$ cat src/rtl/packet_sync_detector.sv
// packet_sync_detector
//   Stream framer. It scans a W-bit word stream for an N-word sync header
//   (PATTERN, sent MSB word first). It then forwards PAYLOAD_LEN payload
//   words with valid/last marking, and counts completed frames.
//   All outputs are registered, so every response appears one cycle after
//   the input word that caused it.
//
//   Optional feature macro: PKT_TIMEOUT_EN
//     When defined, a frame that is part-way through the header or payload
//     is abandoned after TIMEOUT consecutive cycles with in_valid low.
//     The abandon is signalled by a one-cycle pulse on timeout.
//     When undefined, the gap counter is not built, timeout is tied low,
//     and frames wait across gaps of any length.
//
// Ports
//   clk         rising-edge clock
//   reset       synchronous, active-high reset
//   in_valid    in_data is valid this cycle (no backpressure)
//   in_data     stream word
//   hdr_match   pulse: complete header accepted
//   pay_valid   pulse: pay_data carries a payload word
//   pay_data    payload word (holds its last value between words)
//   pay_last    pulse with pay_valid on the final payload word
//   frame_done  pulse coincident with pay_last
//   timeout     pulse: frame abandoned on an input gap
//   state       FSM state: 00 IDLE, 01 HDR, 10 PAY
//   frame_cnt   completed frames, saturating at 16'hFFFF
module packet_sync_detector #(
  parameter int W           = 8,
  parameter int N           = 3,
  parameter logic [N*W-1:0] PATTERN = 24'hAA55F0,
  parameter int PAYLOAD_LEN = 4,
  parameter int TIMEOUT     = 16
) (
  input  logic         clk,
  input  logic         reset,
  input  logic         in_valid,
  input  logic [W-1:0] in_data,
  output logic         hdr_match,
  output logic         pay_valid,
  output logic [W-1:0] pay_data,
  output logic         pay_last,
  output logic         frame_done,
  output logic         timeout,
  output logic [1:0]   state,
  output logic [15:0]  frame_cnt
);

  localparam int IW = $clog2(N);

  typedef enum logic [1:0] {
    S_IDLE = 2'b00,
    S_HDR  = 2'b01,
    S_PAY  = 2'b10,
    S_BAD  = 2'b11
  } state_t;

  state_t          state_q;
  logic [IW-1:0]   hdr_idx;
  logic [7:0]      pay_cnt;
  logic [W-1:0]    hdr_words [N];

  // Split the packed header pattern into words, with word 0 taken from the MSBs.
  for (genvar i = 0; i < N; i++) begin : g_hdr
    assign hdr_words[i] = PATTERN[(N-1-i)*W +: W];
  end

  assign state = state_q;

`ifdef PKT_TIMEOUT_EN
  logic [15:0] gap_cnt;
  logic        timeout_q;
  assign timeout = timeout_q;
`else
  // Constant 0. The comparison only references TIMEOUT so the parameter is consumed.
  assign timeout = (TIMEOUT < 0);
`endif

  // Framer FSM with registered outputs. Pulse outputs default low each cycle.
  // In the timeout build, the gap check comes after the case statement so that
  // an expired gap overrides the state chosen by the case.
  always_ff @(posedge clk) begin
    if (reset) begin
      state_q    <= S_IDLE;
      hdr_idx    <= '0;
      pay_cnt    <= '0;
      hdr_match  <= 1'b0;
      pay_valid  <= 1'b0;
      pay_data   <= '0;
      pay_last   <= 1'b0;
      frame_done <= 1'b0;
      frame_cnt  <= '0;
`ifdef PKT_TIMEOUT_EN
      gap_cnt    <= '0;
      timeout_q  <= 1'b0;
`endif
    end else begin
      hdr_match  <= 1'b0;
      pay_valid  <= 1'b0;
      pay_last   <= 1'b0;
      frame_done <= 1'b0;
`ifdef PKT_TIMEOUT_EN
      timeout_q  <= 1'b0;
`endif
      case (state_q)
        S_IDLE: begin
          if (in_valid && in_data == hdr_words[0]) begin
            state_q <= S_HDR;
            hdr_idx <= IW'(1);
          end
        end
        S_HDR: begin
          if (in_valid) begin
            if (in_data == hdr_words[hdr_idx]) begin
              if (hdr_idx == IW'(N-1)) begin
                state_q   <= S_PAY;
                hdr_idx   <= '0;
                pay_cnt   <= '0;
                hdr_match <= 1'b1;
              end else begin
                hdr_idx <= hdr_idx + 1'b1;
              end
            end else if (in_data == hdr_words[0]) begin
              // A failed header word that equals word 0 restarts the header at index 1.
              // No longer partial-match overlap is searched for.
              hdr_idx <= IW'(1);
            end else begin
              state_q <= S_IDLE;
              hdr_idx <= '0;
            end
          end
        end
        S_PAY: begin
          // Payload words are forwarded unconditionally, even if they look like header words.
          if (in_valid) begin
            pay_valid <= 1'b1;
            pay_data  <= in_data;
            if (pay_cnt == 8'(PAYLOAD_LEN-1)) begin
              pay_last   <= 1'b1;
              frame_done <= 1'b1;
              state_q    <= S_IDLE;
              pay_cnt    <= '0;
              if (frame_cnt != 16'hFFFF) frame_cnt <= frame_cnt + 16'd1;
            end else begin
              pay_cnt <= pay_cnt + 8'd1;
            end
          end
        end
        default: begin
          // Unreachable encoding: return to IDLE with all pulses left low.
          state_q <= S_IDLE;
          hdr_idx <= '0;
          pay_cnt <= '0;
        end
      endcase
`ifdef PKT_TIMEOUT_EN
      // The gap counter runs only while a frame is open. A valid word clears it,
      // and a valid word on the limit cycle therefore prevents the timeout.
      if (state_q == S_HDR || state_q == S_PAY) begin
        if (in_valid) begin
          gap_cnt <= '0;
        end else if (gap_cnt == 16'(TIMEOUT-1)) begin
          gap_cnt   <= '0;
          state_q   <= S_IDLE;
          hdr_idx   <= '0;
          pay_cnt   <= '0;
          timeout_q <= 1'b1;
        end else begin
          gap_cnt <= gap_cnt + 16'd1;
        end
      end else begin
        gap_cnt <= '0;
      end
`endif
    end
  end

endmodule

$ cat config.mk
export PLATFORM = asap7
export DESIGN_NAME = packet_sync_detector
export DESIGN_NICKNAME = d
export VERILOG_FILES = /design/src/rtl/packet_sync_detector.sv
export SDC_FILE = /design/constraint.sdc
export NUM_CORES = 1
export LEC_CHECK = 0
export BUFFER_PORTS_ARGS = -buffer_cell BUFx2_ASAP7_75t_R
export CAP_MARGIN = 5
export CORE_MARGIN = 1.2
export CORE_UTILIZATION = 51
export CORNER = BC
export DETAILED_ROUTE_END_ITERATION = 10
export PLACE_DENSITY = 0.74
export SLEW_MARGIN = 20
export SYNTH_ARGS = -nofsm -noshare
export SYNTH_HDL_FRONTEND = slang
export SYNTH_SLANG_ARGS = --single-unit
$ cat constraint.sdc
# times in ps, capacitances in fF
create_clock -name clk -period 300 [get_ports clk]
set_clock_uncertainty 15 [all_clocks]
set_input_delay 90 -clock clk [delete_from_list [all_inputs] [get_ports clk]]
set_output_delay 90 -clock clk [all_outputs]
set_load 2 [all_outputs]
# [Word level (Yosys, flattened, before mapping)]
# Index checks and enable logic that the tools add are counted.
[op_classes] n_lt_le_gt_ge=1 mux=25 reduce_logical=10 n_eq_ne=15 n_bitwise=6 add_sub_neg=3
[op_table] operator="8-bit 2-to-1 mux" count=7
[op_table] operator="8-bit one-hot mux with 3 select lines" count=1
[op_table] operator="2-bit 2-to-1 mux" count=10
[op_table] operator="16-bit by 1-bit adder with 16-bit output (second input constant)" count=1
[op_table] operator="8-bit binary-select mux with 2-bit select" count=1
[op_table] operator="16-bit inequality test (second input constant)" count=1
[op_table] operator="2-bit inequality test (second input constant)" count=6
[op_table] operator="2-bit one-hot mux with 3 select lines" count=2
[op_table] operator="8-bit by 1-bit adder with 8-bit output (second input constant)" count=1
[op_table] operator="8-bit by 2-bit == test with 1-bit output (second input constant)" count=1
[op_table] operator="8-bit == test" count=1
[op_table] operator="8-bit == test (second input constant)" count=1
[op_table] operator="3-bit inequality test (second input constant)" count=2
[op_table] operator="6-bit AND reduction" count=1
[op_table] operator="1-bit inverter" count=5
[op_table] operator="5-bit AND reduction" count=1
[op_table] operator="2-bit == test (second input constant)" count=2
[op_table] operator="1-bit 2-to-1 mux" count=4
[op_table] operator="4-bit AND reduction" count=1
[op_table] operator="4-bit OR reduction" count=1
[op_table] operator="3-bit >= comparator (second input constant)" count=1
[op_table] operator="2-bit inverter with 3-bit output" count=1
[op_table] operator="3-bit AND reduction" count=1
[op_table] operator="3-bit OR reduction" count=1
[op_table] operator="other kinds (6)" count=6
[totals] ff_bits=39 in_bits=11 word_cells=68 output_inout_bits=31

# [Longest topological paths before layout]
# Gate-level depths: netlist (run 1).
[logic_depth] word_depth=8 ltp_mapped=8 mapped_depth_nobuf=6

# [Worst setup path after synthesis (run 1)]
# Ideal clock, no wire load.
[synth_path] path_kind="input-to-reg" start="input in_valid" end="register frame_cnt[13]" path_buffers=2 stages=8 t_required_ps=274.9 t_arrival_ps=272.3 setup_slack_ps=2.6 setup_time_ps=10.1 cell_sequence="BUFx3 > INVx1 > OR3x1 > BUFx3 > OR4x2 > OR4x1 > OR3x1 > OA211x2"
[synth_between] elab_chain_cells=1
[synth_rtl] element="start, declared" line="37" source="input logic in_valid,"
[synth_rtl] element="4-bit AND reduction (no source line)"
[synth_rtl] element="end signal, assigned" line="143" source="if (frame_cnt != 16'hFFFF) frame_cnt <= frame_cnt + 16'd1;"
[synth_rtl] element="end, declared" line="46" source="output logic [15:0] frame_cnt"
# Every way passes these cells.
# A chain may end at the register's enable or synchronous reset.

# [Worst setup path after layout (run 1)]
[layout_path] start="register state_q[1] (netlist: state[1])" end="output state[1]"
[layout_rtl] element="start, declared" line="58" source="state_t state_q;"
[layout_rtl] element="start signal, assigned" line="84" source="state_q <= S_IDLE;"
[layout_rtl] element="start signal, assigned" line="108" source="state_q <= S_HDR;"
[layout_rtl] element="start signal, assigned" line="116" source="state_q <= S_PAY;"
[layout_rtl] element="end, declared" line="45" source="output logic [1:0] state,"
# No word-level cell between the ends.

==> reports/metrics.cfg, run 1 <==
[pwr]
ir_drop_mv=2.36
power_frac_clock_pct=31.5
switchingPower_mw=0.0788
power.density_nw_per_um2=9070
p_sw_share_pct=25.3
power.share.sequential_pct=62.9
p_int_mw=0.233
p_leak_nw=21.8
total_power_mw=0.312
p_comb_share_pct=5.6

[drt]
vias=2187
routed_wl_um=520
initialDrtViolationCount=33
wl_per_cell_um=1.53
drt_first_pass_iters=4
ant_nets=0
vias_per_cell=6.43
drc=0

[final_layout]
finish.utilization_pct=62.4
layout_commonest_cell=BUFx2
n_fill_cell=328
fin_area_um2=34.4
diodes=0
drive_gt1_share_pct=36.7
areaGrowthSynthToFinish_pct=15.7
nNetsFinal=296
final_cell_mix=46 x BUFx2, 44 x INVx1, 39 x DFFHQNx1, 22 x NAND2x1

[timing]
setup-tns-final_ps=0
tightestPinTransition_ps=63.9
period_share_pct=88.0
slew_headroom_pct=80.0
slew_viol_final=0
timing.hold.ws_ps=24.1
finalSetupViolations=0
hold_viol_final=0
timing.final.crit_period_ps=264
rsz0062_at_grt=false
fmax_ghz=3.79

[clocking]
numClockSinks=39
clk_pin_slew_ps=27
h-tree-depth=2
hold_buffers=0
cts_resized=0
clk_latency_ps=40
postCtsSetupRepairBufs=0
cts_buffers=5
cts_tree=done
root_buffer=BUFx2
clockBufferDepth=2

[die]
dieHeight_um=10.0
die_x_um=10.0
row_count=27
dieArea_um2=101
core_um2=55.1
initial_utilization_pct=53.9
ios=42

[global_routing]
grt_pass1_vias=1994
grt_max_degree=26
grt_pass1_wl_um=845
overflow=0
grt_usage_pct=6.41

[logic_synthesis]
synth_comb_area_leader=simple AND/OR/NAND/NOR gates
seq_area_frac_synth_pct=38.3
syn_area_per_cell_um2=0.121
synth_area_leaders=DFFHQNx1 38%, INVx1 6.5%, NAND2x1 6.5%
synth_nets=256
syn-cell-area_um2=29.7
synthArstFlopShare_pct=0
synth-seq-cells=39
synthFlopType=DFFHQNx1
synth-compound-area-share_pct=16.6
synth_top_cell_area_share_pct=38.3
ys_warn_count=1
synth_cells=245
synth-xor-area-share_pct=2.75
synthSimpleGateAreaFrac_pct=32.4
synth_fa_ha_area_share_pct=0
synth_cell_types=34
synth_top_area_cell=DFFHQNx1

[hold_path]
hp-start=frame_cnt[15]
min_to=frame_cnt[15]
hold_path.class=flip-flop to flip-flop
holdPathStages=1

[critical_path]
cp_max_fo=10
worstReg2RegEnd=frame_cnt[13]
required_ps=195
crit_chain=INVx1, BUFx2
rr_worst_depth=6
cp-start-kind=flip-flop
reg2reg_from=frame_cnt[0]
cp.arrival_ps=159
cp_slowest_cell=DFFHQNx1
crit_type=flip-flop to output port
crit_buf_inv=2
critPathMaxStageDelay_ps=62
endpoint_kind=output port
path_delay_family=flip-flops
r2r_slack_ps=41

[placement]
dpl.hpwl_um=394
routabilityCongestion=0.512
placed_area_um2=33.8
io_buffers=40

[outcome]
status=finished, final reports clean

[flow_run]
maxCapViolCount=0

==> area by class of cell <==
cell class,instances,area [um2],share of cell area (%)
clock buffers,6,0.437,1.27
clock inverters,2,0.146,0.424
inverters,45,1.98,5.77
multi-input cells,148,15.4,44.8
flip-flops and latches,39,11.4,33.1
well taps,54,1.57,4.58
tie cells,1,0.0437,0.127
repair buffers,45,3.41,9.93
==> kinds of logic (layout without fill, tap and decap cells) <==
group	count (synthesis)	after routing
AOI/OAI and AO/OA	42	42
other	1	1
buffers and inverters	57	98
DFF	39	39
xor gates and xnor gates	5	5
and+or+nand+nor	101	101
==> power by group through the flow <==
stage                     Sequential (mW)  Combinational [mW]  Clock (mW)
final                               0.196              0.0176      0.0981
after global routing                0.196              0.0186       0.104
after CTS                           0.196              0.0176      0.0995
after detailed placement            0.204              0.0175           0
after global placement              0.204              0.0175           0
after floorplan                     0.203              0.0128           0
==> per-stage QoR <==
| stage | worst slack [ps] | instances |
|---|---|---|
| finish | 35.9 | 340 |
| CTS | 34.5 | 340 |
| detailed placement | 20.3 | 332 |
| global route | 27.0 | 340 |
| floorplan | 2.61 | 245 |
| global placement | 21.4 | 332 |
==> synth_stat cells, types with 2 or more instances <==
master	instances
AND2x2	9
AND3x1	16
AND4x1	4
AND5x1	9
AO21x1	2
AOI21x1	3
BUFx2	9
BUFx3	3
DFFHQNx1	39
INVx1	44
NAND2x1	22
NOR2x1	8
OA211x2	16
OA21x2	11
OAI21x1	5
OR2x2	4
OR3x1	14
OR4x1	5
OR4x2	2
OR5x1	3
XNOR2x2	4
==> layer usage <==
metal	GRT usage [%]	wire (um)	share of wire, %	up-vias
M1	-	-	-	911
M2	13.9	211	41	1156
M3	11.9	238	46	98
M4	3.49	54	10	22
M5	2.06	16	3.1	0
M6	0	0	0	0
M7	0	0	0	-
==> sequential cells by signal, indices dropped and copies added (netlist names) <==
name,cells
frame_cnt,16
hdr_idx,2
pay_data,8
pay_valid,1
pay_cnt,8
frame_done,1
hdr_match,1
state,2
==> how the worst max path moves through the flow <==
| stage | from | end | cells past startpoint |
|---|---|---|---|
| final | state[1] | state[1] | 2 |
| after detailed placement | in_valid | frame_cnt[13] | 7 |
| after CTS | state[1] | state[1] | 2 |
| after global placement | in_valid | frame_cnt[13] | 7 |
| after floorplan | in_valid | frame_cnt[13] | 8 |
| after global routing | state[1] | state[1] | 2 |
Power figures use the tool's default switching activity.
==> inputs of run 2 (changes only) <==
--- a/config.mk
+++ b/config.mk
@@ -7,10 +7,12 @@
 export LEC_CHECK = 0
 export BUFFER_PORTS_ARGS = -buffer_cell BUFx2_ASAP7_75t_R
 export CAP_MARGIN = 5
-export CORE_MARGIN = 1.2
+export CORE_ASPECT_RATIO = 0.75
+export CORE_MARGIN = 1
 export CORE_UTILIZATION = 51
 export CORNER = BC
 export DETAILED_ROUTE_END_ITERATION = 10
+export GPL_TIMING_DRIVEN = 0
 export PLACE_DENSITY = 0.74
 export SLEW_MARGIN = 20
 export SYNTH_ARGS = -nofsm -noshare
==> reports/metrics.cfg, run 2 (synthesis gave the netlist of run 1 again) <==
[critical_path]
endpoint_kind=flip-flop
crit_chain=BUFx3, INVx1, OR3x1, BUFx3, OR4x2, OR4x1, OR3x1, OA211x2
cp-start-kind=input pin
path_delay_family=simple AND/OR/NAND/NOR gates
crit_buf_inv=3
cp.arrival_ps=284
crit_type=input pin to flip-flop
cp.depth=8
critPathMaxStageDelay_ps=36
cp_slowest_cell=OR4x2
cp_max_fo=9
rr_worst_depth=6
required_ps=324

[pwr]
power.density_nw_per_um2=11800
p_leak_nw=23.2
p_int_mw=0.336
p_comb_share_pct=4.5
total_power_mw=0.420
ir_drop_mv=3.84
switchingPower_mw=0.0833
power.share.sequential_pct=46.5
p_sw_share_pct=19.8
power_frac_clock_pct=49.0

[clocking]
numClockSinks=39
clockBufferDepth=2
cts_tree=done
clk_pin_slew_ps=28
h-tree-depth=2
cts_resized=0
postCtsSetupRepairBufs=0
clk_latency_ps=40
root_buffer=BUFx2
hold_buffers=0
cts_buffers=5

[hold_path]
hold_path.class=flip-flop to flip-flop
holdPathStages=1

[flow_run]
maxCapViolCount=0

[die]
die_x_um=10.8
core_um2=56.7
dieHeight_um=8.61
ios=42
initial_utilization_pct=52.4
row_count=24
dieArea_um2=93.1

[placement]
pre_cts_slack_ps=-8.00
dpl.hpwl_um=405
io_buffers=39
placed_area_um2=34.0
routabilityCongestion=0.519
placed_cells=332

[final_layout]
final_cell_mix=53 x BUFx2, 44 x INVx1, 39 x DFFHQNx1, 22 x NAND2x1
layoutNonFillerInstCount=340
diodes=0
largest_reg_flops=16
top_register=frame_cnt
n_fill_cell=328
nNetsFinal=302
areaGrowthSynthToFinish_pct=19.2
regArea_um2=11.4
drive_gt1_share_pct=38.0
multi_input_area_um2=15.4
layout_commonest_cell=BUFx2
fin_area_um2=35.4
reg_top3=frame_cnt: 16 flops, pay_cnt: 8 flops, pay_data: 8 flops

[timing]
period_share_pct=86.8
timing.final.crit_period_ps=260
setup_ws_ps=39.7
timing.hold.ws_ps=24.5
slew_viol_final=0
rsz0062_at_grt=false
finalSetupViolations=0
tightestPinTransition_ps=48.3
fmax_ghz=3.84
slew_headroom_pct=84.9
hold_viol_final=0

[drt]
vias_per_cell=6.55
wl_per_cell_um=1.54
vias=2228
ant_nets=0
initialDrtViolationCount=36
drc=0
routed_wl_um=524
drt_first_pass_iters=2

[outcome]
status=finished, final reports clean

[global_routing]
grt_pass1_wl_um=876
overflow=0
grt_pass1_vias=2034
grt_usage_pct=7.23
grt_max_degree=14

-- run 2: cell type report --
class / count / area share (%)
Buffer: 12 / 2.59
Clock buffer: 8 / 4.16
Inverter: 45 / 5.60
Multi-Input combinational cell: 148 / 43.5
Sequential cell: 39 / 32.1
Tap cell: 48 / 3.95
Tie cell: 1 / 0.123
Timing Repair Buffer: 39 / 8.02
-- run 2: path summary, 6_finish.rpt --
| kind | endpoint | slack [ps] | start |
|---|---|---|---|
| max | frame_cnt[13] | 40 | in_valid |
| min | frame_cnt[15] | 24 | frame_cnt[15] |
| max reg2reg | frame_cnt[13] | 40 | frame_cnt[0] |
| min reg2reg | frame_cnt[15] | 24 | frame_cnt[15] |
-- run 2: metal layers --
metal / GRT usage, % / vias up / routed length (um) / part of all wire, %
M7: 0 / - / 0 / 0
M6: 0 / 0 / 0 / 0
M5: 2.24 / 0 / 18 / 3.4
M4: 3.60 / 29 / 47 / 9.0
M3: 12.0 / 100 / 226 / 43
M2: 17.9 / 1175 / 231 / 44
M1: - / 924 / - / -
-- run 2: power by group through the flow --
stage / clock network, mW / registers (mW) / logic (mW)
after floorplan: 0 / 0.203 / 0.0128
after global placement: 0 / 0.203 / 0.0190
after detailed placement: 0 / 0.203 / 0.0190
after CTS: 0.206 / 0.195 / 0.0191
after global routing: 0.211 / 0.195 / 0.0201
final: 0.205 / 0.195 / 0.0190
-- run 2: metrics by stage --
step	utilization, %	setup TNS, ps
2_1_floorplan	-	0
3_3_place_gp	59.9	-10.8
3_5_place_dp	59.9	-9.96
4_1_cts	62.5	0
5_1_grt	62.5	0
6_report	62.5	0
==> inputs of run 3 (changes only) <==
==> config.mk (replaced) <==
export PLATFORM = asap7
export DESIGN_NAME = packet_sync_detector
export DESIGN_NICKNAME = d
export VERILOG_FILES = /design/src/rtl/packet_sync_detector.sv
export SDC_FILE = /design/constraint.sdc
export NUM_CORES = 1
export LEC_CHECK = 0
export CAP_MARGIN = 5
export CORE_ASPECT_RATIO = 1.25
export CORE_MARGIN = 1
export CORE_UTILIZATION = 56
export CORNER = BC
export DETAILED_ROUTE_END_ITERATION = 10
export DONT_BUFFER_PORTS = 1
export GPL_TIMING_DRIVEN = 0
export PLACE_DENSITY = 0.73
export RECOVER_POWER = 100
export SLEW_MARGIN = 20
export SYNTH_ARGS = -nofsm -noshare
export SYNTH_HDL_FRONTEND = slang
export SYNTH_SLANG_ARGS = --single-unit
==> reports/metrics.cfg, run 3 (synthesis gave the netlist of run 1 again) <==
[outcome]
status=finished, final reports clean

[pwr]
switchingPower_mw=0.0731
p_sw_share_pct=22.4
p_leak_nw=19.8
power.share.sequential_pct=59.7
p_int_mw=0.254
power.density_nw_per_um2=10200
power_frac_clock_pct=35.9
p_comb_share_pct=4.4
ir_drop_mv=2.16

[final_layout]
reg_top3=frame_cnt: 16 flops, pay_cnt: 8 flops, pay_data: 8 flops
fin_area_um2=32.1
nNetsFinal=263
top_register=frame_cnt
areaGrowthSynthToFinish_pct=8.05
diodes=0
finish.utilization_pct=63.3
largest_reg_flops=16
drive_gt1_share_pct=28.1
layout_commonest_cell=INVx1
final_cell_mix=45 x INVx1, 39 x DFFHQNx1, 22 x NAND2x1, 18 x BUFx2

[hold_path]
holdPathStages=1
hold_path.class=flip-flop to flip-flop
min_to=frame_cnt[15]
hp-start=frame_cnt[15]

[timing]
finalSetupViolations=0
timing.hold.ws_ps=23.9
slew_headroom_pct=84.1
tightestPinTransition_ps=51.0
period_share_pct=90.7
hold_viol_final=0
rsz0062_at_grt=false
fmax_ghz=3.68
setup_ws_ps=27.9
timing.final.crit_period_ps=272
slew_viol_final=0

[drt]
drt_first_pass_iters=4
routed_wl_um=522
vias_per_cell=6.68
vias=2078
drc=0
initialDrtViolationCount=36
wl_per_cell_um=1.68
ant_nets=0

[die]
die_x_um=8.52
dieHeight_um=10.1
core_um2=50.7
dieArea_um2=86.4
initial_utilization_pct=58.6
row_count=29
ios=42

[flow_run]
maxCapViolCount=0

[clocking]
root_buffer=BUFx2
postCtsSetupRepairBufs=0
cts_resized=0
clk_pin_slew_ps=26
cts_tree=done
numClockSinks=39
h-tree-depth=2
hold_buffers=0
cts_buffers=5
clk_latency_ps=39
clockBufferDepth=2

[global_routing]
grt_usage_pct=7.83
overflow=0
grt_pass1_wl_um=848
grt_max_degree=12
grt_pass1_vias=1962

[critical_path]
reg2reg_from=state[0]
cp.arrival_ps=296
crit_start=in_valid
rr_worst_depth=8
endpoint_kind=flip-flop
worstReg2RegEnd=frame_cnt[13]
r2r_slack_ps=37
cp_max_fo=9
crit_type=input pin to flip-flop
required_ps=324
cp-start-kind=input pin

[placement]
dpl.hpwl_um=395
placed_area_um2=31.4
routabilityCongestion=0.552
pre_cts_slack_ps=-7.96
io_buffers=0

[run 3: cell count changes in the layout (fill, tap and decap cells not counted)]
cell    before  now
INVx2        1    0
INVx1       44   45
BUFx24       2    0
BUFx2       53   18
BUFx3        3    1
[run 3: how the worst max path moves through the flow]
stage | end | slack [ps] | depth (start not counted)
6_report | frame_cnt[13] | 28 | 8
5_1_grt | frame_cnt[13] | 26 | 8
4_1_cts | frame_cnt[13] | 42 | 8
3_5_place_dp | frame_cnt[13] | -8 | 8
3_3_place_gp | frame_cnt[13] | -7 | 8
2_1_floorplan | frame_cnt[13] | 3 | 8
[run 3: worst max-delay path, stage by stage]
cell	delay (ps)
BUFx2	20
INVx1	21
OR3x1	24
BUFx2	22
OR4x2	38
OR4x1	32
OR3x1	24
OA211x2	23
[run 3: per-stage QoR]
step / power [mW] / instances / setup TNS, ps
global route: 0.334 / 311 / 0
global placement: 0.217 / 303 / -9.27
floorplan: 0.216 / 245 / 0
detailed placement: 0.217 / 303 / -9.82
finish: 0.327 / 311 / 0
CTS: 0.328 / 311 / 0
[run 3: metal layers]
layer / GRT usage, % / share of wire (%) / up-vias / wire length, um
M1: - / - / 845 / -
M2: 15.9 / 35 / 1087 / 182
M3: 15.6 / 48 / 122 / 253
M4: 3.96 / 11 / 24 / 60
M5: 2.85 / 4.8 / 0 / 25
M6: 0 / 0 / 0 / 0
M7: 0 / 0 / - / 0
[run 3: area by class of cell]
cell class                 instances  area [um2]
tap                               58        1.69
tie                                1      0.0437
multi-input combinational        148        15.4
clock buffer                       8       0.744
inverter                          45        1.97
fill                             304        18.6
sequential                        39        11.4
buffer                            12       0.889
[run 3: power groups by stage]
stage	combinational, mW	clock (mW)	sequential (mW)
3_5_place_dp	0.0144	0	0.203
5_1_grt	0.0149	0.124	0.195
6_report	0.0144	0.117	0.195
4_1_cts	0.0144	0.119	0.195
3_3_place_gp	0.0143	0	0.203
2_1_floorplan	0.0128	0	0.203
